**config.mk**
```make
export PLATFORM = ihp-sg13g2
export DESIGN_NAME = icache_loader
export DESIGN_NICKNAME = d
export VERILOG_FILES = /design/src/rtl/icache_pkg.sv /design/src/rtl/icache_word_packer.sv /design/src/rtl/icache_loader.sv
export SDC_FILE = /design/constraint.sdc
export NUM_CORES = 1
export LEC_CHECK = 0
export ABC_AREA = 1
export BUFFER_PORTS_ARGS = -buffer_cell sg13g2_buf_2
export CORE_ASPECT_RATIO = 1.25
export CORE_MARGIN = 20
export CORE_UTILIZATION = 55
export CTS_BUF_LIST = sg13g2_buf_4 sg13g2_buf_8
export DETAILED_ROUTE_END_ITERATION = 8
export PLACE_DENSITY_LB_ADDON = 0.25
export SYNTH_ARGS = -nofsm -noshare
export SYNTH_HDL_FRONTEND = slang
export SYNTH_SLANG_ARGS = --single-unit
```
**constraint.sdc**
```tcl
create_clock -name clk -period 1.7 [get_ports clk]
set_input_delay 0.34 -clock clk [delete_from_list [all_inputs] [get_ports clk]]
set_output_delay 0.34 -clock clk [all_outputs]
set_load 0.05 [all_outputs]
```
**src/rtl/icache_pkg.sv**
```systemverilog
// Shared icache constants and loader state encoding.
// Used by both the icache read path and icache_loader.
package icache_pkg;
  localparam int ICACHE_DEPTH  = 4096;
  localparam int ICACHE_ADDR_W = 12;

  typedef enum logic [1:0] {
    IDLE,
    LOAD,
    DONE
  } loader_state_t;
endpackage

```
**src/rtl/icache_word_packer.sv**
```systemverilog
// Assembles four stream bytes into a little-endian 32-bit word.
// o_word_valid pulses combinationally with the 4th accepted byte.
module icache_word_packer (
  input  logic        clk,
  input  logic        rst_n,
  input  logic        i_clear,
  input  logic        i_byte_en,
  input  logic [7:0]  i_byte,
  output logic        o_word_valid,
  output logic [31:0] o_word
);
  logic [1:0]  r_idx;
  logic [23:0] r_lanes;

  always_ff @(posedge clk or negedge rst_n) begin
    if (!rst_n) begin
      r_idx   <= 2'd0;
      r_lanes <= 24'd0;
    end else if (i_clear) begin
      r_idx   <= 2'd0;
      r_lanes <= 24'd0;
    end else if (i_byte_en) begin
      r_idx <= r_idx + 2'd1;
      unique case (r_idx)
        2'd0:    r_lanes[7:0]   <= i_byte;
        2'd1:    r_lanes[15:8]  <= i_byte;
        2'd2:    r_lanes[23:16] <= i_byte;
        default: r_lanes        <= 24'd0;
      endcase
    end
  end

  // Top lane comes straight from the input so the word is ready on the 4th byte
  assign o_word_valid = i_byte_en & (r_idx == 2'd3);
  assign o_word       = {i_byte, r_lanes};
endmodule

```
**src/rtl/icache_loader.sv**
```systemverilog
// Byte-stream loader that writes 32-bit words into the icache array.
// Define ICACHE_LOADER_CHECKSUM_EN to add the o_checksum word sum.
module icache_loader
  import icache_pkg::*;
#(
  parameter int DEPTH  = ICACHE_DEPTH,
  parameter int ADDR_W = ICACHE_ADDR_W
) (
  input  logic              clk,
  input  logic              rst_n,
  input  logic              i_start,
  input  logic [ADDR_W-1:0] i_base_addr,
  input  logic [ADDR_W:0]   i_word_count,
  input  logic              i_byte_valid,
  input  logic [7:0]        i_byte_data,
  output logic              o_byte_ready,
  output logic              o_wr_en,
  output logic [ADDR_W-1:0] o_wr_addr,
  output logic [31:0]       o_wr_data,
  output logic              o_busy,
  output logic              o_done
`ifdef ICACHE_LOADER_CHECKSUM_EN
  ,
  output logic [31:0]       o_checksum
`endif
);
  loader_state_t     r_state;
  logic [ADDR_W-1:0] r_addr;
  logic [ADDR_W:0]   r_cnt;
  logic              r_wr_en;
  logic [ADDR_W-1:0] r_wr_addr;
  logic [31:0]       r_wr_data;
  logic              r_busy;
  logic              r_done;

  logic              w_hs;
  logic              w_accept;
  logic              w_word_valid;
  logic [31:0]       w_word;
  logic [ADDR_W-1:0] w_addr_nxt;

  assign o_byte_ready = (r_state == LOAD);
  assign w_hs         = i_byte_valid & o_byte_ready;
  assign w_accept     = (r_state == IDLE) & i_start;
  assign w_addr_nxt   = (r_addr == ADDR_W'(DEPTH - 1)) ? '0 : r_addr + 1'b1;

  icache_word_packer u_packer (
    .clk          (clk),
    .rst_n        (rst_n),
    .i_clear      (w_accept),
    .i_byte_en    (w_hs),
    .i_byte       (i_byte_data),
    .o_word_valid (w_word_valid),
    .o_word       (w_word)
  );

  always_ff @(posedge clk or negedge rst_n) begin
    if (!rst_n) begin
      r_state   <= IDLE;
      r_addr    <= '0;
      r_cnt     <= '0;
      r_wr_en   <= 1'b0;
      r_wr_addr <= '0;
      r_wr_data <= '0;
      r_busy    <= 1'b0;
      r_done    <= 1'b0;
    end else begin
      r_wr_en <= 1'b0;
      r_done  <= 1'b0;
      unique case (r_state)
        IDLE: begin
          if (i_start) begin
            r_addr <= i_base_addr;
            r_cnt  <= i_word_count;
            r_busy <= 1'b1;
            if (i_word_count == '0) begin
              r_state <= DONE;
              r_done  <= 1'b1;
            end else begin
              r_state <= LOAD;
            end
          end
        end
        LOAD: begin
          if (w_word_valid) begin
            r_wr_en   <= 1'b1;
            r_wr_addr <= r_addr;
            r_wr_data <= w_word;
            r_addr    <= w_addr_nxt;
            r_cnt     <= r_cnt - 1'b1;
            if (r_cnt == (ADDR_W+1)'(1)) begin
              r_state <= DONE;
              r_done  <= 1'b1;
            end
          end
        end
        DONE: begin
          r_state <= IDLE;
          r_busy  <= 1'b0;
        end
        default: begin
          r_state <= IDLE;
          r_busy  <= 1'b0;
        end
      endcase
    end
  end

`ifdef ICACHE_LOADER_CHECKSUM_EN
  logic [31:0] r_sum;

  always_ff @(posedge clk or negedge rst_n) begin
    if (!rst_n) begin
      r_sum <= 32'd0;
    end else if (w_accept) begin
      r_sum <= 32'd0;
    end else if (w_word_valid) begin
      r_sum <= r_sum + w_word;
    end
  end

  assign o_checksum = r_sum;
`endif

  assign o_wr_en   = r_wr_en;
  assign o_wr_addr = r_wr_addr;
  assign o_wr_data = r_wr_data;
  assign o_busy    = r_busy;
  assign o_done    = r_done;
endmodule
```
**ihp-sg13g2_excerpts/config.mk**
```make
# Excerpt of ihp-sg13g2/config.mk
# The design's config.mk overrides what is set with ?=.
export DONT_USE_CELLS += \
sg13g2_lgcp_1 \
sg13g2_sighold \
sg13g2_slgcp_1 \
sg13g2_dfrbp_2
export MIN_ROUTING_LAYER    ?= Metal2
export MAX_ROUTING_LAYER    ?= Metal5
```
**ihp-sg13g2_excerpts/tech.lef**
```lef
# Excerpt of ihp-sg13g2/lef/sg13g2_tech.lef
LAYER Metal2
  TYPE ROUTING ;
  DIRECTION VERTICAL ;
  PITCH 0.48 ;
  WIDTH 0.20 ;
END Metal2
LAYER Metal3
  TYPE ROUTING ;
  DIRECTION HORIZONTAL ;
  PITCH 0.42 ;
  WIDTH 0.20 ;
END Metal3
LAYER Metal4
  TYPE ROUTING ;
  DIRECTION VERTICAL ;
  PITCH 0.48 ;
  WIDTH 0.20 ;
END Metal4
LAYER Metal5
  TYPE ROUTING ;
  DIRECTION HORIZONTAL ;
  PITCH 0.42 ;
  WIDTH 0.20 ;
END Metal5
# Excerpt of ihp-sg13g2/lef/sg13g2_stdcell.lef
SITE CoreSite
  CLASS CORE ;
  SIZE 0.48 BY 3.78 ;
END CoreSite
```
**ihp-sg13g2_excerpts/setRC.tcl**
```tcl
# Excerpt of ihp-sg13g2/setRC.tcl
# Resistance in kohm and capacitance in pF, per um of wire. Final timing uses extracted values instead.
set_layer_rc -layer Metal2 -resistance 2.53519E-03 -capacitance 1.69121E-04
set_layer_rc -layer Metal3 -resistance 1.54329E-03 -capacitance 1.82832E-04
set_layer_rc -layer Metal4 -resistance 6.31424E-04 -capacitance 1.66454E-04
set_layer_rc -layer Metal5 -resistance 6.84051E-04 -capacitance 8.57431E-05
set_wire_rc -signal -resistance 2.07259E-03 -capacitance 1.73072E-04
set_wire_rc -clock -resistance 2.48603E-03 -capacitance 1.44812E-04
```
**ihp-sg13g2_excerpts/cells.lib**
```liberty
/* Excerpt of the cell library that the flow read, with its values unchanged. It holds, for a
   selection of cell families, the type with the most total area after synthesis (run 1). Some cells
   of the worst setup path after synthesis (run 1) are included. Some of that path's arcs have their
   delay table, in full. Where several tables fit an arc's edges, the slowest sets its delay; tables
   that set no delay on this path are left out. Further tables are examples, with their first few
   index points only. Everything else is left out. */
/* ihp-sg13g2/lib/sg13g2_stdcell_typ_1p20V_25C.lib */
library (sg13g2_stdcell_typ_1p20V_25C) {
  delay_model : table_lookup;
  capacitive_load_unit (1,pf);
  leakage_power_unit : "1pW";
  time_unit : "1ns";
  voltage_unit : "1V";
  nom_temperature : 25;
  nom_voltage : 1.2;
  operating_conditions (sg13g2_stdcell_typ_1p20V_25C) {
    process : 1;
    temperature : 25;
    voltage : 1.2;
  }
  lu_table_template (TIMING_DELAY_7x7ds1) {
    variable_1 : input_net_transition;
    variable_2 : total_output_net_capacitance;
  }
  power_lut_template (passive_POWER_7x1ds1) {
    variable_1 : input_transition_time;
  }
  cell (sg13g2_a21oi_1) {
    area : 9.072;
    cell_leakage_power : 114.477;
    pin (Y) {
      direction : "output";
      function : "!((A1*A2)+B1)";
    }
    pin (A1) {
      direction : "input";
      capacitance : 0.00301392;
    }
    pin (A2) {
      direction : "input";
      capacitance : 0.00304949;
    }
    pin (B1) {
      direction : "input";
      capacitance : 0.00287829;
    }
  }
  cell (sg13g2_and2_1) {
    area : 9.072;
    pin (X) {
      direction : "output";
      function : "(A*B)";
      timing () {
        related_pin : "B";
        timing_sense : positive_unate;
        timing_type : combinational;
        cell_rise (TIMING_DELAY_7x7ds1) {
          index_1 ("0.0186, 0.0966, 0.174, 0.3294, 0.6408, 1.263, 2.5074");
          index_2 ("0.001, 0.0234, 0.039, 0.0648, 0.108, 0.18, 0.3");
          values ( \
            "0.0708644, 0.139707, 0.183297, 0.254913, 0.374553, 0.573992, 0.906072", \
            "0.101782, 0.171414, 0.21506, 0.286705, 0.406499, 0.60576, 0.938076", \
            "0.12286, 0.19369, 0.237393, 0.309169, 0.428788, 0.628273, 0.960245", \
            "0.153264, 0.226618, 0.270243, 0.341977, 0.461873, 0.661303, 0.993491", \
            "0.194895, 0.275986, 0.319144, 0.390797, 0.510158, 0.709518, 1.04161", \
            "0.249501, 0.343695, 0.388548, 0.460117, 0.57928, 0.778562, 1.11102", \
            "0.321032, 0.436225, 0.485923, 0.559083, 0.679413, 0.879465, 1.2122" \
          );
        }
      }
    }
    pin (A) {
      direction : "input";
      capacitance : 0.00254256;
    }
    pin (B) {
      direction : "input";
      capacitance : 0.00253612;
    }
  }
  cell (sg13g2_dfrbpq_1) {
    area : 48.9888;
    cell_leakage_power : 510.516;
    pin (Q) {
      direction : "output";
      function : "IQ";
    }
    pin (CLK) {
      direction : "input";
      capacitance : 0.00276968;
      internal_power () {
        rise_power (passive_POWER_7x1ds1) {
          index_1 ("0.0186, 0.0966");
          values ( \
            "0.0110468, 0.0106605" \
          );
        }
      }
    }
    pin (D) {
      direction : "input";
      capacitance : 0.00141962;
    }
    pin (RESET_B) {
      direction : "input";
      capacitance : 0.00508666;
    }
    ff (IQ,IQN) {
      clear : "RESET_B'";
      clocked_on : "CLK";
      next_state : "D";
    }
  }
  cell (sg13g2_nand3_1) {
    area : 9.072;
    pin (Y) {
      direction : "output";
      function : "!(A*B*C)";
      timing () {
        related_pin : "A";
        timing_sense : negative_unate;
        timing_type : combinational;
        cell_fall (TIMING_DELAY_7x7ds1) {
          index_1 ("0.0186, 0.0966, 0.174, 0.3294, 0.6408, 1.263, 2.5074");
          index_2 ("0.001, 0.0234, 0.039, 0.0648, 0.108, 0.18, 0.3");
          values ( \
            "0.0439296, 0.180243, 0.273306, 0.426913, 0.684112, 1.11264, 1.82685", \
            "0.0694206, 0.217081, 0.310674, 0.464647, 0.722055, 1.15111, 1.86538", \
            "0.0856332, 0.252329, 0.347774, 0.502035, 0.759518, 1.18809, 1.90242", \
            "0.108146, 0.311207, 0.416124, 0.575859, 0.834069, 1.2623, 1.97746", \
            "0.140848, 0.401689, 0.527262, 0.708536, 0.98259, 1.41476, 2.12781", \
            "0.187646, 0.531913, 0.692326, 0.915855, 1.23504, 1.70455, 2.43509", \
            "0.254861, 0.712685, 0.926169, 1.21319, 1.61689, 2.17871, 2.99382" \
          );
        }
      }
    }
    pin (A) {
      direction : "input";
      capacitance : 0.00287977;
    }
    pin (B) {
      direction : "input";
      capacitance : 0.00300949;
    }
    pin (C) {
      direction : "input";
      capacitance : 0.00297917;
    }
  }
  cell (sg13g2_nor2_1) {
    area : 7.2576;
    cell_leakage_power : 82.9235;
    pin (Y) {
      direction : "output";
      function : "!(A+B)";
    }
    pin (A) {
      direction : "input";
      capacitance : 0.00304068;
    }
    pin (B) {
      direction : "input";
      capacitance : 0.00291906;
    }
  }
  cell (sg13g2_o21ai_1) {
    area : 9.072;
    cell_leakage_power : 126.64;
    pin (Y) {
      direction : "output";
      function : "!((A1+A2)*B1)";
      timing () {
        related_pin : "B1";
        timing_sense : negative_unate;
        timing_type : combinational;
        when : "(!A1 * A2)";
        cell_rise (TIMING_DELAY_7x7ds1) {
          index_1 ("0.0186, 0.0966, 0.174, 0.3294, 0.6408, 1.263, 2.5074");
          index_2 ("0.001, 0.0234, 0.039, 0.0648, 0.108, 0.18, 0.3");
          values ( \
            "0.0262113, 0.103863, 0.156151, 0.242507, 0.386914, 0.627693, 1.0289", \
            "0.049992, 0.147256, 0.200681, 0.287231, 0.43188, 0.672791, 1.0747", \
            "0.0625123, 0.18345, 0.241251, 0.329751, 0.474512, 0.715363, 1.11694", \
            "0.0802571, 0.241576, 0.311932, 0.411152, 0.56194, 0.803997, 1.20556", \
            "0.103777, 0.328262, 0.421662, 0.547293, 0.722422, 0.979961, 1.38616", \
            "0.13537, 0.446501, 0.576663, 0.744918, 0.972709, 1.28196, 1.72688", \
            "0.176977, 0.604649, 0.788552, 1.02673, 1.33513, 1.7471, 2.29607" \
          );
        }
      }
    }
    pin (A1) {
      direction : "input";
      capacitance : 0.00337155;
    }
    pin (A2) {
      direction : "input";
      capacitance : 0.0033406;
    }
    pin (B1) {
      direction : "input";
      capacitance : 0.00320963;
    }
  }
}
```
# Word-level counts from Yosys, hierarchy flattened
# Cells that the tools add are included.
[op_classes]
addsub = 3
n_eq_ne = 12
n_mux = 28
bitwise = 4
reduce_logical = 15
[op_table]
columns = ["operator", "count"]
rows = [
  ["24-bit two-way mux", 2],
  ["8-bit one-hot mux with 2 select lines", 3],
  ["12-bit two-way mux", 3],
  ["13-bit two-way mux", 2],
  ["13-bit one-hot mux with 2 select lines", 1],
  ["12-bit one-hot mux with 2 select lines", 1],
  ["13-bit by 1-bit equality test with 1-bit output (second input constant)", 1],
  ["13-bit zero test", 1],
  ["13-bit by 1-bit subtractor with 13-bit output (second input constant)", 1],
  ["12-bit by 1-bit adder with 12-bit output (second input constant)", 1],
  ["12-bit equality test (second input constant)", 1],
  ["2-bit two-way mux", 6],
  ["2-bit by 1-bit inequality test with 1-bit output (second input constant)", 5],
  ["2-bit AND reduction", 5],
  ["1-bit two-way mux", 7],
  ["3-bit AND reduction", 2],
  ["2-bit OR reduction", 3],
  ["2-bit by 1-bit equality test with 1-bit output (second input constant)", 2],
  ["2-bit equality test (second input constant)", 2],
  ["2-bit zero test", 2],
  ["1-bit one-hot mux with 2 select lines", 2],
  ["2-bit one-hot mux with 2 select lines", 1],
  ["2-bit nonzero test", 2],
  ["1-bit AND", 3],
  ["other kinds (3)", 3],
]
[word_totals]
regBits = 100
inputBits = 37
out_inout_bits = 48
wordCells = 74

# Longest topological paths before layout
# Gate-level depths: netlist (run 1).
[depth]
word_depth = 5
ltp_mapped = 13
depth_no_buf = 10

# Cells and area by module
# Synthesis (run 1) repeated with hierarchy kept, for this count alone.
[unflattened]
hier_cells = 457
hier_area_um2 = 8258.8
[modules_own_cells]
columns = ["module", "n_inst", "cells_each", "area_each_um2", "seq_area_each_um2"]
rows = [
  ["icache_loader", 1, 326, 6101.5, 3625.2],
  ["icache_word_packer", 1, 131, 2157.3, 1273.7],
]

# Worst setup path before layout (run 1)
# OpenSTA, ideal clock, no wires.
[synth_path]
kind = "input port to flip-flop"
start = "input port i_start"
end = "register u_packer.r_lanes[14]"
setup_ns = 0.130
arrival_ns = 1.055
t_required_ns = 1.570
slack_ns = 0.515
cell_stages = 7
n_path_buf = 2
cell_sequence = "and2_1 > buf_2 > inv_1 > nand2_1 > buf_1 > nand3_1 > o21ai_1"
[synth_between]
elab_chain_len = 3
[synth_lines]
columns = ["element", "line", "text"]
rows = [
  ["from (decl)", "icache_loader.sv:11", "input logic i_start,"],
  ["1-bit AND *", "icache_loader.sv:44", "assign w_accept = (r_state == IDLE) & i_start;"],
  ["2-bit by 1-bit inequality test with 1-bit output (no line) / 2-bit nonzero test (equally long branches)", "--", ""],
  ["2-bit AND reduction (no line)", "--", ""],
  ["to (signal assigned)", "icache_word_packer.sv:26", "2'd1: r_lanes[15:8] <= i_byte;"],
  ["to (decl)", "icache_word_packer.sv:13", "logic [23:0] r_lanes;"],
]
# Mark *: on every way between the ends. The rest lies on a longest branch, timed or not.
# A chain may end at the register's enable or synchronous reset.

# Final worst setup path (run 1)
[layout_path]
start = "register r_state[0]"
end = "output port o_byte_ready"
[layout_between]
elab_chain_len = 1
[layout_lines]
columns = ["element", "line", "text"]
rows = [
  ["from (decl)", "icache_loader.sv:27", "loader_state_t r_state;"],
  ["from (signal assigned)", "icache_loader.sv:59", "r_state <= IDLE;"],
  ["from (signal assigned)", "icache_loader.sv:77", "r_state <= DONE;"],
  ["from (signal assigned)", "icache_loader.sv:80", "r_state <= LOAD;"],
  ["2-bit by 1-bit equality test with 1-bit output", "icache_loader.sv:42", "assign o_byte_ready = (r_state == LOAD);"],
  ["to (decl)", "icache_loader.sv:16", "output logic o_byte_ready,"],
]
# Every way passes these cells.

# The excerpt's cells in the synthesized netlist (run 1)
[synth_cell_usage]
columns = ["lib_cell", "count", "total_area_um2"]
rows = [
  ["dfrbpq_1", 100, 4898.9],
  ["a21oi_1", 61, 553.4],
  ["nor2_1", 69, 500.8],
  ["o21ai_1", 51, 462.7],
  ["nand3_1", 20, 181.4],
  ["and2_1", 2, 18.1],
  ["other types (21)", 195, 1523.7],
  ["all cells", 498, 8139.0],
]

# Slew, load and delay along the worst setup path after synthesis (run 1)
# OpenSTA, ideal clock, no wires.
[synth_launch]
kind = "input port to flip-flop"
input_arrival_ns = 0.3400
[synth_path_arcs]
columns = ["lib_cell", "arc", "edges", "input_slew_ns", "fanout", "load_cap_pF", "arc_delay_ns", "t_out_ns"]
rows = [
  ["and2_1", "B to X", "rise to rise", 0.0000, 2, 0.0084, 0.0862, 0.4262],
  ["buf_2", "A to X", "rise to rise", 0.0480, 10, 0.0295, 0.1140, 0.5402],
  ["inv_1", "A to Y", "rise to fall", 0.0710, 6, 0.0187, 0.0881, 0.6284],
  ["nand2_1", "B to Y", "fall to rise", 0.0708, 7, 0.0198, 0.1070, 0.7354],
  ["buf_1", "A to X", "rise to rise", 0.0990, 10, 0.0341, 0.1798, 0.9152],
  ["nand3_1", "A to Y", "rise to fall", 0.1470, 1, 0.0031, 0.0951, 1.0104],
  ["o21ai_1", "B1 to Y", "fall to rise", 0.0725, 1, 0.0014, 0.0443, 1.0547],
]
[synth_capture]
arrival_ns = 1.0547
t_required_ns = 1.5700
slack_ns = 0.5153

==> flow_results.xml, run 1 <==
<?xml version="1.0" encoding="UTF-8"?>
<metrics>
  <group name="status">
    <metric name="status" unit="">complete, but fails checks</metric>
    <metric name="failed_checks" unit="">fanout limit</metric>
  </group>
  <group name="global_routing">
    <metric name="groute.usage.overall" unit="%">8.13</metric>
    <metric name="global_route_wire_length_before_repair" unit="mm">23.9</metric>
    <metric name="vias_in_the_first_global_route" unit="">3736</metric>
    <metric name="number_of_antenna_violations_at_the_first_check_in_global_routing" unit="">0</metric>
    <metric name="grt_start_max_net_pins" unit="">17</metric>
    <metric name="remaining_overflow_grt" unit="">0</metric>
  </group>
  <group name="die">
    <metric name="core_area" unit="µm²">14400</metric>
    <metric name="io_pins" unit="">85</metric>
    <metric name="die_h" unit="µm">176</metric>
    <metric name="initial_core_util" unit="%">56.7</metric>
    <metric name="die_w" unit="µm">149</metric>
    <metric name="n_tap_cell" unit="">0</metric>
    <metric name="floorplan.rows" unit="">35</metric>
    <metric name="fp.dieArea" unit="µm²">26200</metric>
  </group>
  <group name="worst_setup_path">
    <metric name="cp_num_buf_inv" unit="">3</metric>
    <metric name="worst_ep_required_time" unit="ns">1.36</metric>
    <metric name="path_depth" unit="">4</metric>
    <metric name="timing.critical_path.from_type" unit="">flip-flop</metric>
    <metric name="reg2reg_slack" unit="ns">0.32</metric>
    <metric name="crit_type" unit="">reg -&gt; out</metric>
    <metric name="critical_path.top_delay_family" unit="">buffers and inverters</metric>
    <metric name="r2r_cells" unit="">10</metric>
    <metric name="cpMaxStageDelayCell" unit="">sg13g2_buf_1</metric>
    <metric name="cp_cell_sequence" unit="">nor2b_2 -&gt; buf_1 -&gt; buf_2 -&gt; buf_2</metric>
    <metric name="worstPathMaxFanout" unit="">8</metric>
    <metric name="timing.rr.start" unit="">r_state[0]$_DFFE_PN0P_</metric>
    <metric name="slowest_delay" unit="ns">0.19</metric>
    <metric name="timing.critical_path.to_type" unit="">primary output</metric>
    <metric name="cp.arrival" unit="ns">1.20</metric>
    <metric name="path_common_cell" unit="">sg13g2_buf_2</metric>
    <metric name="rr_endpoint" unit="">o_wr_data[25]$_DFFE_PN0P_</metric>
  </group>
  <group name="clock_tree">
    <metric name="cts_buffers" unit="">17</metric>
    <metric name="cts_tree" unit="">done</metric>
    <metric name="cts-hold-fix-buffers" unit="">0</metric>
    <metric name="insertion_delay" unit="ns">0.34</metric>
    <metric name="htreeDepth" unit="">4</metric>
    <metric name="cts.path.max_buffers" unit="">2</metric>
    <metric name="clock_slew_seen_by_the_registers_of_the_worst_setup_and_hold_paths" unit="ns">0.04</metric>
    <metric name="cts.sinks" unit="">100</metric>
    <metric name="cts_root_buf" unit="">sg13g2_buf_4</metric>
  </group>
  <group name="timing">
    <metric name="rsz0062_at_grt" unit="">no</metric>
    <metric name="peak_freq" unit="GHz">0.650</metric>
    <metric name="total_of_endpoints_with_negative_setup_slack_in_the_final_report" unit="">0</metric>
    <metric name="finClkSkew" unit="ns">0.00297</metric>
    <metric name="max_slew.worst_pin.slew" unit="ns">0.313</metric>
    <metric name="layout_worst_path_cycle_share" unit="%">90.5</metric>
    <metric name="worst_slew_margin_relative_to_its_limit" unit="%">87.5</metric>
    <metric name="final.min_clock_period" unit="ns">1.54</metric>
    <metric name="timing.setup.tns" unit="ns">0</metric>
    <metric name="hold_viol_final" unit="">0</metric>
    <metric name="finalMaxSlewViolations" unit="">0</metric>
    <metric name="worst_slack" unit="ns">0.161</metric>
    <metric name="finalHoldWorstSlack" unit="ns">0.176</metric>
    <metric name="number_of_max_fanout_violations_in_the_final_report" unit="">1</metric>
  </group>
  <group name="min_path">
    <metric name="worst_hold_path_type" unit="">in -&gt; reg</metric>
    <metric name="min_delay_worst_endpoint" unit="">r_addr[0]$_DFFE_PN0P_</metric>
    <metric name="worstHoldPathCells" unit="">3</metric>
    <metric name="min_from" unit="">i_base_addr[0]</metric>
  </group>
  <group name="final_layout">
    <metric name="layout.area.seq" unit="µm²">4900</metric>
    <metric name="fin_nets" unit="">669</metric>
    <metric name="layout.filler_cells" unit="">715</metric>
    <metric name="drive_gt1_share" unit="%">18.1</metric>
    <metric name="antenna-diode-count" unit="">0</metric>
    <metric name="final_util" unit="%">66.5</metric>
    <metric name="area_taken_by_multi_input_logic_gates" unit="µm²">2650</metric>
    <metric name="area_growth" unit="%">17.2</metric>
  </group>
  <group name="synth">
    <metric name="ys_types" unit="">27</metric>
    <metric name="ys_warn_count" unit="">1</metric>
    <metric name="synth_sequential_area_ratio" unit="%">60.2</metric>
    <metric name="synth.cell_area" unit="µm²">8140</metric>
    <metric name="synth_top_cell_area_share" unit="%">60.2</metric>
    <metric name="post-synth-top-area-cell" unit="">sg13g2_dfrbpq_1</metric>
    <metric name="syn_inst" unit="">498</metric>
    <metric name="yosys_most_used_dff" unit="">sg13g2_dfrbpq_1</metric>
    <metric name="avgSynthCellArea" unit="µm²">16.3</metric>
    <metric name="number_of_flip_flops_and_latches_in_the_synthesized_netlist" unit="">100</metric>
    <metric name="synth_top_cells_by_area" unit="">sg13g2_dfrbpq_1 60%, sg13g2_a21oi_1 6.8%, sg13g2_nor2_1 6.2%</metric>
    <metric name="synth.most_common_cell" unit="">sg13g2_dfrbpq_1</metric>
    <metric name="synth.top_cells.by_count" unit="">100 x sg13g2_dfrbpq_1, 69 x sg13g2_inv_1, 69 x sg13g2_nor2_1, 61 x sg13g2_a21oi_1, 56 x sg13g2_nand2_1</metric>
    <metric name="postSynthNetCount" unit="">535</metric>
  </group>
  <group name="route">
    <metric name="ant_nets" unit="">0</metric>
    <metric name="final_routed_wirelength_across_all_metal_layers" unit="mm">14.9</metric>
    <metric name="post-route-drc-count" unit="">0</metric>
    <metric name="drt_iter0_drc" unit="">177</metric>
    <metric name="num_vias" unit="">3712</metric>
    <metric name="first_pass_iters" unit="">4</metric>
    <metric name="routedWlPerCell" unit="µm">23.3</metric>
    <metric name="detail_route.vias_per_cell" unit="">5.78</metric>
  </group>
  <group name="power">
    <metric name="cellLeakagePower" unit="nW">352</metric>
    <metric name="p_per_area" unit="nW/µm²">915</metric>
    <metric name="power" unit="W">0.00873</metric>
    <metric name="vdd_drop_max" unit="V">0.00712</metric>
  </group>
  <group name="placement">
    <metric name="gp_congestion" unit="">0.517</metric>
    <metric name="post-dp-hpwl" unit="mm">11.9</metric>
    <metric name="pre_cts_slack" unit="ns">0.246</metric>
    <metric name="io_buffer_count" unit="">84</metric>
  </group>
  <group name="run">
    <metric name="drv_cap" unit="">0</metric>
  </group>
</metrics>
## stage by stage
step                instance area (µm²)  instances
floorplan                          8140        498
global placement                   9080        613
detailed placement                 9080        613
CTS                                9540        642
global route                       9540        642
finish                             9540        642
## repair_timing
action                     in CTS  in global routing
resized for setup               0                  1
setup endpoints to repair       0                  1
setup buffers                   0                  0
## final cells by class
class,count,area share [%]
clock buffer,17,4.11
clock inverter,12,0.685
inverter,70,4.01
multi-input combinational,306,27.7
sequential,100,51.3
timing repair buffer,137,12.1
## state kept, by name, summed over array words and instances (netlist names), 2 cells and up
register and flops:
o_wr_data 32, u_packer.r_lanes 24, r_cnt 13, o_wr_addr 12, r_addr 12, r_state 2
u_packer.r_idx 2
## power by group
part	total, W	internal [W]	switching (W)
clock	0.00131	0.000732	0.000575
sequential	0.00492	0.00458	0.000341
combinational	0.00250	0.000754	0.00175
## cells in the final DEF (no fill, tap or decap)
cell	synthesis	layout
sg13g2_xnor2_1	1	1
sg13g2_nor2_1	69	69
sg13g2_nand3_1	20	20
sg13g2_a22oi_1	11	11
sg13g2_a21oi_1	61	61
sg13g2_nor2_2	2	2
sg13g2_and2_1	2	2
sg13g2_buf_4	1	1
sg13g2_inv_2	1	1
sg13g2_nor2b_2	2	2
sg13g2_dfrbpq_1	100	100
sg13g2_a21o_1	1	1
sg13g2_buf_2	6	89
sg13g2_nor3_1	7	7
sg13g2_mux2_1	2	2
sg13g2_buf_8	2	16
sg13g2_nand2b_1	4	4
sg13g2_nor2b_1	5	5
sg13g2_nand4_1	3	3
sg13g2_inv_1	69	81
sg13g2_o21ai_1	51	51
sg13g2_nor4_1	3	3
sg13g2_nor3_2	3	3
sg13g2_nand2_2	2	2
sg13g2_nand2_1	56	56
sg13g2_or3_1	1	1
sg13g2_buf_1	13	48
## how the worst max path moves through the flow
stage,start,endpoint
4_1_cts,r_state[0]$_DFFE_PN0P_,o_byte_ready
6_report,r_state[0]$_DFFE_PN0P_,o_byte_ready
5_1_grt,r_state[0]$_DFFE_PN0P_,o_byte_ready
3_3_place_gp,i_byte_valid,o_wr_addr[10]$_DFFE_PN0P_
2_1_floorplan,i_start,u_packer.r_lanes[14]$_DFFE_PN0P_
3_5_place_dp,i_byte_valid,o_wr_data[25]$_DFFE_PN0P_
## kinds of logic after synthesis
| group | synth area share, % |
|---|---|
| and+or+nand+nor | 17.8 |
| AOI/OAI and AO/OA | 14.1 |
| DFF | 60.2 |
| buffers and inverters | 7.29 |
| muxes | 0.446 |
| xor gates and xnor gates | 0.178 |
## worst reg2reg max path, stage delays in order, from the launching register on
cell and delay [ns]:
sg13g2_dfrbpq_1 0.18, sg13g2_nor2b_2 0.14, sg13g2_nand2_2 0.09, sg13g2_inv_1 0.07
sg13g2_nand2_2 0.07, sg13g2_nor2_2 0.08, sg13g2_buf_2 0.12, sg13g2_buf_1 0.18
sg13g2_buf_1 0.19, sg13g2_nor2_1 0.07, sg13g2_a21oi_1 0.06
## layer usage
metal	share of wire, %	global-route usage, %	wire (µm)
Metal2	56	22.1	8340
Metal4	2.7	0.0703	397
Metal3	41	11.6	6200
Metal5	0.047	0	7
No activity file was read; power rests on OpenSTA's default activity.
==> run 2: changes to the inputs <==
- CORE_UTILIZATION: 55 -> 51
- clock period: 1.7 -> 1.3 ns (I/O delays scaled with it)
==> run 2 against run 1 <==
  * The flow still finishes with violations (fanout limit)
  * First-iteration DRC count up 9.0%
  * Via count increased by 1.5%
  * Clock skew rose by 0.0019 ns
  * Register-to-register slack got worse by 0.31 ns
  * Worst setup slack got worse by 0.15 ns
  * Combinational power grew 44%
  * Sequential cell count did not move
  * Die area is 5.9% higher
  * Non-clock buffer count grew 18
  * Global-route usage decreased by 0.42 points
  * Count of clock-buffer cells in the layout unchanged
==> flow_results.xml, run 2 (synthesized netlist as in run 1, its figures left out) <==
<?xml version="1.0" encoding="UTF-8"?>
<metrics>
  <group name="route">
    <metric name="ant_nets" unit="">0</metric>
    <metric name="detail_route.vias_per_cell" unit="">5.71</metric>
    <metric name="post-route-drc-count" unit="">0</metric>
    <metric name="first_pass_iters" unit="">5</metric>
    <metric name="num_vias" unit="">3766</metric>
    <metric name="routedWlPerCell" unit="µm">24.0</metric>
    <metric name="final_routed_wirelength_across_all_metal_layers" unit="mm">15.8</metric>
    <metric name="drt_iter0_drc" unit="">193</metric>
  </group>
  <group name="clock_tree">
    <metric name="cts_root_buf" unit="">sg13g2_buf_4</metric>
    <metric name="htreeDepth" unit="">4</metric>
    <metric name="clock_slew_seen_by_the_registers_of_the_worst_setup_and_hold_paths" unit="ns">0.04</metric>
    <metric name="cts_buffers" unit="">17</metric>
    <metric name="cts_tree" unit="">done</metric>
    <metric name="insertion_delay" unit="ns">0.34</metric>
    <metric name="cts.path.max_buffers" unit="">2</metric>
    <metric name="cts.sinks" unit="">100</metric>
  </group>
  <group name="die">
    <metric name="floorplan.rows" unit="">36</metric>
    <metric name="die_h" unit="µm">181</metric>
    <metric name="initial_core_util" unit="%">53.0</metric>
    <metric name="io_pins" unit="">85</metric>
    <metric name="n_tap_cell" unit="">0</metric>
    <metric name="die_w" unit="µm">153</metric>
    <metric name="fp.dieArea" unit="µm²">27700</metric>
    <metric name="core_area" unit="µm²">15300</metric>
  </group>
  <group name="global_routing">
    <metric name="vias_in_the_first_global_route" unit="">3815</metric>
    <metric name="remaining_overflow_grt" unit="">0</metric>
    <metric name="grt_start_max_net_pins" unit="">17</metric>
    <metric name="global_route_wire_length_before_repair" unit="mm">24.4</metric>
    <metric name="groute.usage.overall" unit="%">7.71</metric>
    <metric name="number_of_antenna_violations_at_the_first_check_in_global_routing" unit="">0</metric>
  </group>
  <group name="worst_setup_path">
    <metric name="timing.critical_path.from_type" unit="">flip-flop</metric>
    <metric name="cp_cell_sequence" unit="">nor2b_2 -&gt; buf_2 -&gt; nand2_2 -&gt; inv_2 -&gt; nand2_2 -&gt; nor2_2 -&gt; nor2_2 -&gt; buf_4 -&gt; buf_1 -&gt; a21oi_1 -&gt; a22oi_1</metric>
    <metric name="worst_ep_required_time" unit="ns">1.51</metric>
    <metric name="cpMaxStageDelayCell" unit="">sg13g2_dfrbpq_1</metric>
    <metric name="crit_type" unit="">reg -&gt; reg</metric>
    <metric name="cp.arrival" unit="ns">1.50</metric>
    <metric name="timing.critical_path.to_type" unit="">flip-flop</metric>
    <metric name="slowest_delay" unit="ns">0.18</metric>
    <metric name="worstPathMaxFanout" unit="">8</metric>
  </group>
  <group name="final_layout">
    <metric name="design_area" unit="µm²">10200</metric>
    <metric name="largest_register_ff_count" unit="">32</metric>
    <metric name="layout.filler_cells" unit="">764</metric>
    <metric name="fin_nets" unit="">687</metric>
    <metric name="commonest_cells_after_routing_fill_and_taps_aside" unit="">100 x sg13g2_dfrbpq_1, 95 x sg13g2_buf_2, 80 x sg13g2_inv_1</metric>
    <metric name="layout_commonest_cell" unit="">sg13g2_dfrbpq_1</metric>
    <metric name="final-instance-count-excl-fill" unit="">660</metric>
    <metric name="area_growth" unit="%">25.0</metric>
    <metric name="drive_gt1_share" unit="%">23.8</metric>
    <metric name="antenna-diode-count" unit="">0</metric>
  </group>
  <group name="timing">
    <metric name="final.min_clock_period" unit="ns">1.29</metric>
    <metric name="total_of_endpoints_with_negative_setup_slack_in_the_final_report" unit="">0</metric>
    <metric name="hold_viol_final" unit="">0</metric>
    <metric name="finClkSkew" unit="ns">0.00482</metric>
    <metric name="finalMaxSlewViolations" unit="">0</metric>
    <metric name="layout_worst_path_cycle_share" unit="%">99.1</metric>
    <metric name="max_slew.worst_pin.slew" unit="ns">0.332</metric>
    <metric name="peak_freq" unit="GHz">0.777</metric>
    <metric name="rsz0062_at_grt" unit="">yes</metric>
    <metric name="worst_slew_margin_relative_to_its_limit" unit="%">86.8</metric>
    <metric name="number_of_max_fanout_violations_in_the_final_report" unit="">1</metric>
  </group>
  <group name="status">
    <metric name="status" unit="">complete, but fails checks</metric>
    <metric name="failed_checks" unit="">fanout limit</metric>
  </group>
  <group name="placement">
    <metric name="gp_congestion" unit="">0.524</metric>
    <metric name="io_buffer_count" unit="">84</metric>
    <metric name="placed_cells_incl_taps" unit="">620</metric>
    <metric name="post-dp-hpwl" unit="mm">12.3</metric>
    <metric name="post_dp_cell_area" unit="µm²">9280</metric>
  </group>
  <group name="min_path">
    <metric name="worst_hold_path_type" unit="">in -&gt; reg</metric>
  </group>
  <group name="run">
    <metric name="drv_cap" unit="">0</metric>
  </group>
  <group name="power">
    <metric name="vdd_drop_max" unit="V">0.0127</metric>
    <metric name="p_per_area" unit="nW/µm²">1150</metric>
    <metric name="cellLeakagePower" unit="nW">391</metric>
  </group>
</metrics>
run 2: cell count changes in the layout (fill, tap and decap cells not counted), moves of 2 or more:
cell,delta
sg13g2_buf_16,+3
sg13g2_buf_4,+5
sg13g2_buf_8,+18
sg13g2_nand2_1,-2
sg13g2_buf_2,+6
sg13g2_a21oi_2,+4
sg13g2_nand2_2,+2
sg13g2_buf_1,-14
sg13g2_a21oi_1,-4
run 2: per-stage QoR:
step	total power (W)	utilization, %	setup TNS [ns]	setup slack (ns)	hold WS, ns
floorplan	0.00870	-	0	0.144	0.268
global placement	0.00976	60.4	0	0.106	0.283
detailed placement	0.00989	60.4	0	0.0305	0.285
CTS	0.0116	63.9	-0.0543	-0.00994	0.0913
global route	0.0123	66.3	-0.688	-0.0545	0.0717
finish	0.0117	66.3	0	0.0123	0.102
run 2: where the power goes:
part | switching, W | internal [W] | total (W)
combinational | 0.00239 | 0.00121 | 0.00360
sequential | 0.000461 | 0.00599 | 0.00645
clock | 0.000730 | 0.000956 | 0.00169
run 2: final timing paths:
| kind | startpoint | end | slack, ns | cells past startpoint |
|---|---|---|---|---|
| worst max-delay path | r_state[0]$_DFFE_PN0P_ | r_addr[6]$_DFFE_PN0P_ | 0.01 | 11 |
| worst min-delay path | i_base_addr[9] | r_addr[9]$_DFFE_PN0P_ | 0.10 | 3 |
| worst max register to register | r_state[0]$_DFFE_PN0P_ | r_addr[6]$_DFFE_PN0P_ | 0.01 | 11 |
| worst min register to register | o_busy$_DFFE_PN0P_ | o_busy$_DFFE_PN0P_ | 0.29 | 2 |
| max in group asynchronous | rst_n | u_packer.r_lanes[3]$_DFFE_PN0P_ | 0.76 | 3 |
| min in group asynchronous | rst_n | o_wr_addr[8]$_DFFE_PN0P_ | 0.21 | 1 |
run 2: final cells by class:
| cell class | count | area, µm² | share of cell area, % |
|---|---|---|---|
| clock inverters | 12 | 65.3 | 0.642 |
| repair buffers | 155 | 1740 | 17.1 |
| flip-flops and latches | 100 | 4900 | 48.2 |
| multi-input cells | 306 | 2690 | 26.4 |
| inverters | 70 | 388 | 3.82 |
| clock buffers | 17 | 392 | 3.85 |
run 2: worst max-delay path: cells and delay by family, from the launching register on:
kind / cells / cell delay, ns
buf+inv: 4 / 0.34
compound gates: 2 / 0.16
flops: 1 / 0.18
simple gates: 5 / 0.47
run 2: routing by layer:
metal / routed length (µm) / GRT usage, % / share of wire [%] / vias up
Metal5: 31 / 0 / 0.20 / -
Metal4: 286 / 0 / 1.8 / 3
Metal3: 6350 / 11.6 / 40 / 66
Metal2: 9160 / 20.3 / 58 / 1679
Metal1: - / - / - / 2018
run 2: what timing repair did:
item / in CTS / in global routing
pin swaps: 0 / 8
hold buffers: 0 / 0
resized for setup: 14 / 39
setup buffers: 1 / 10
endpoints found under the setup margin: 1 / 69
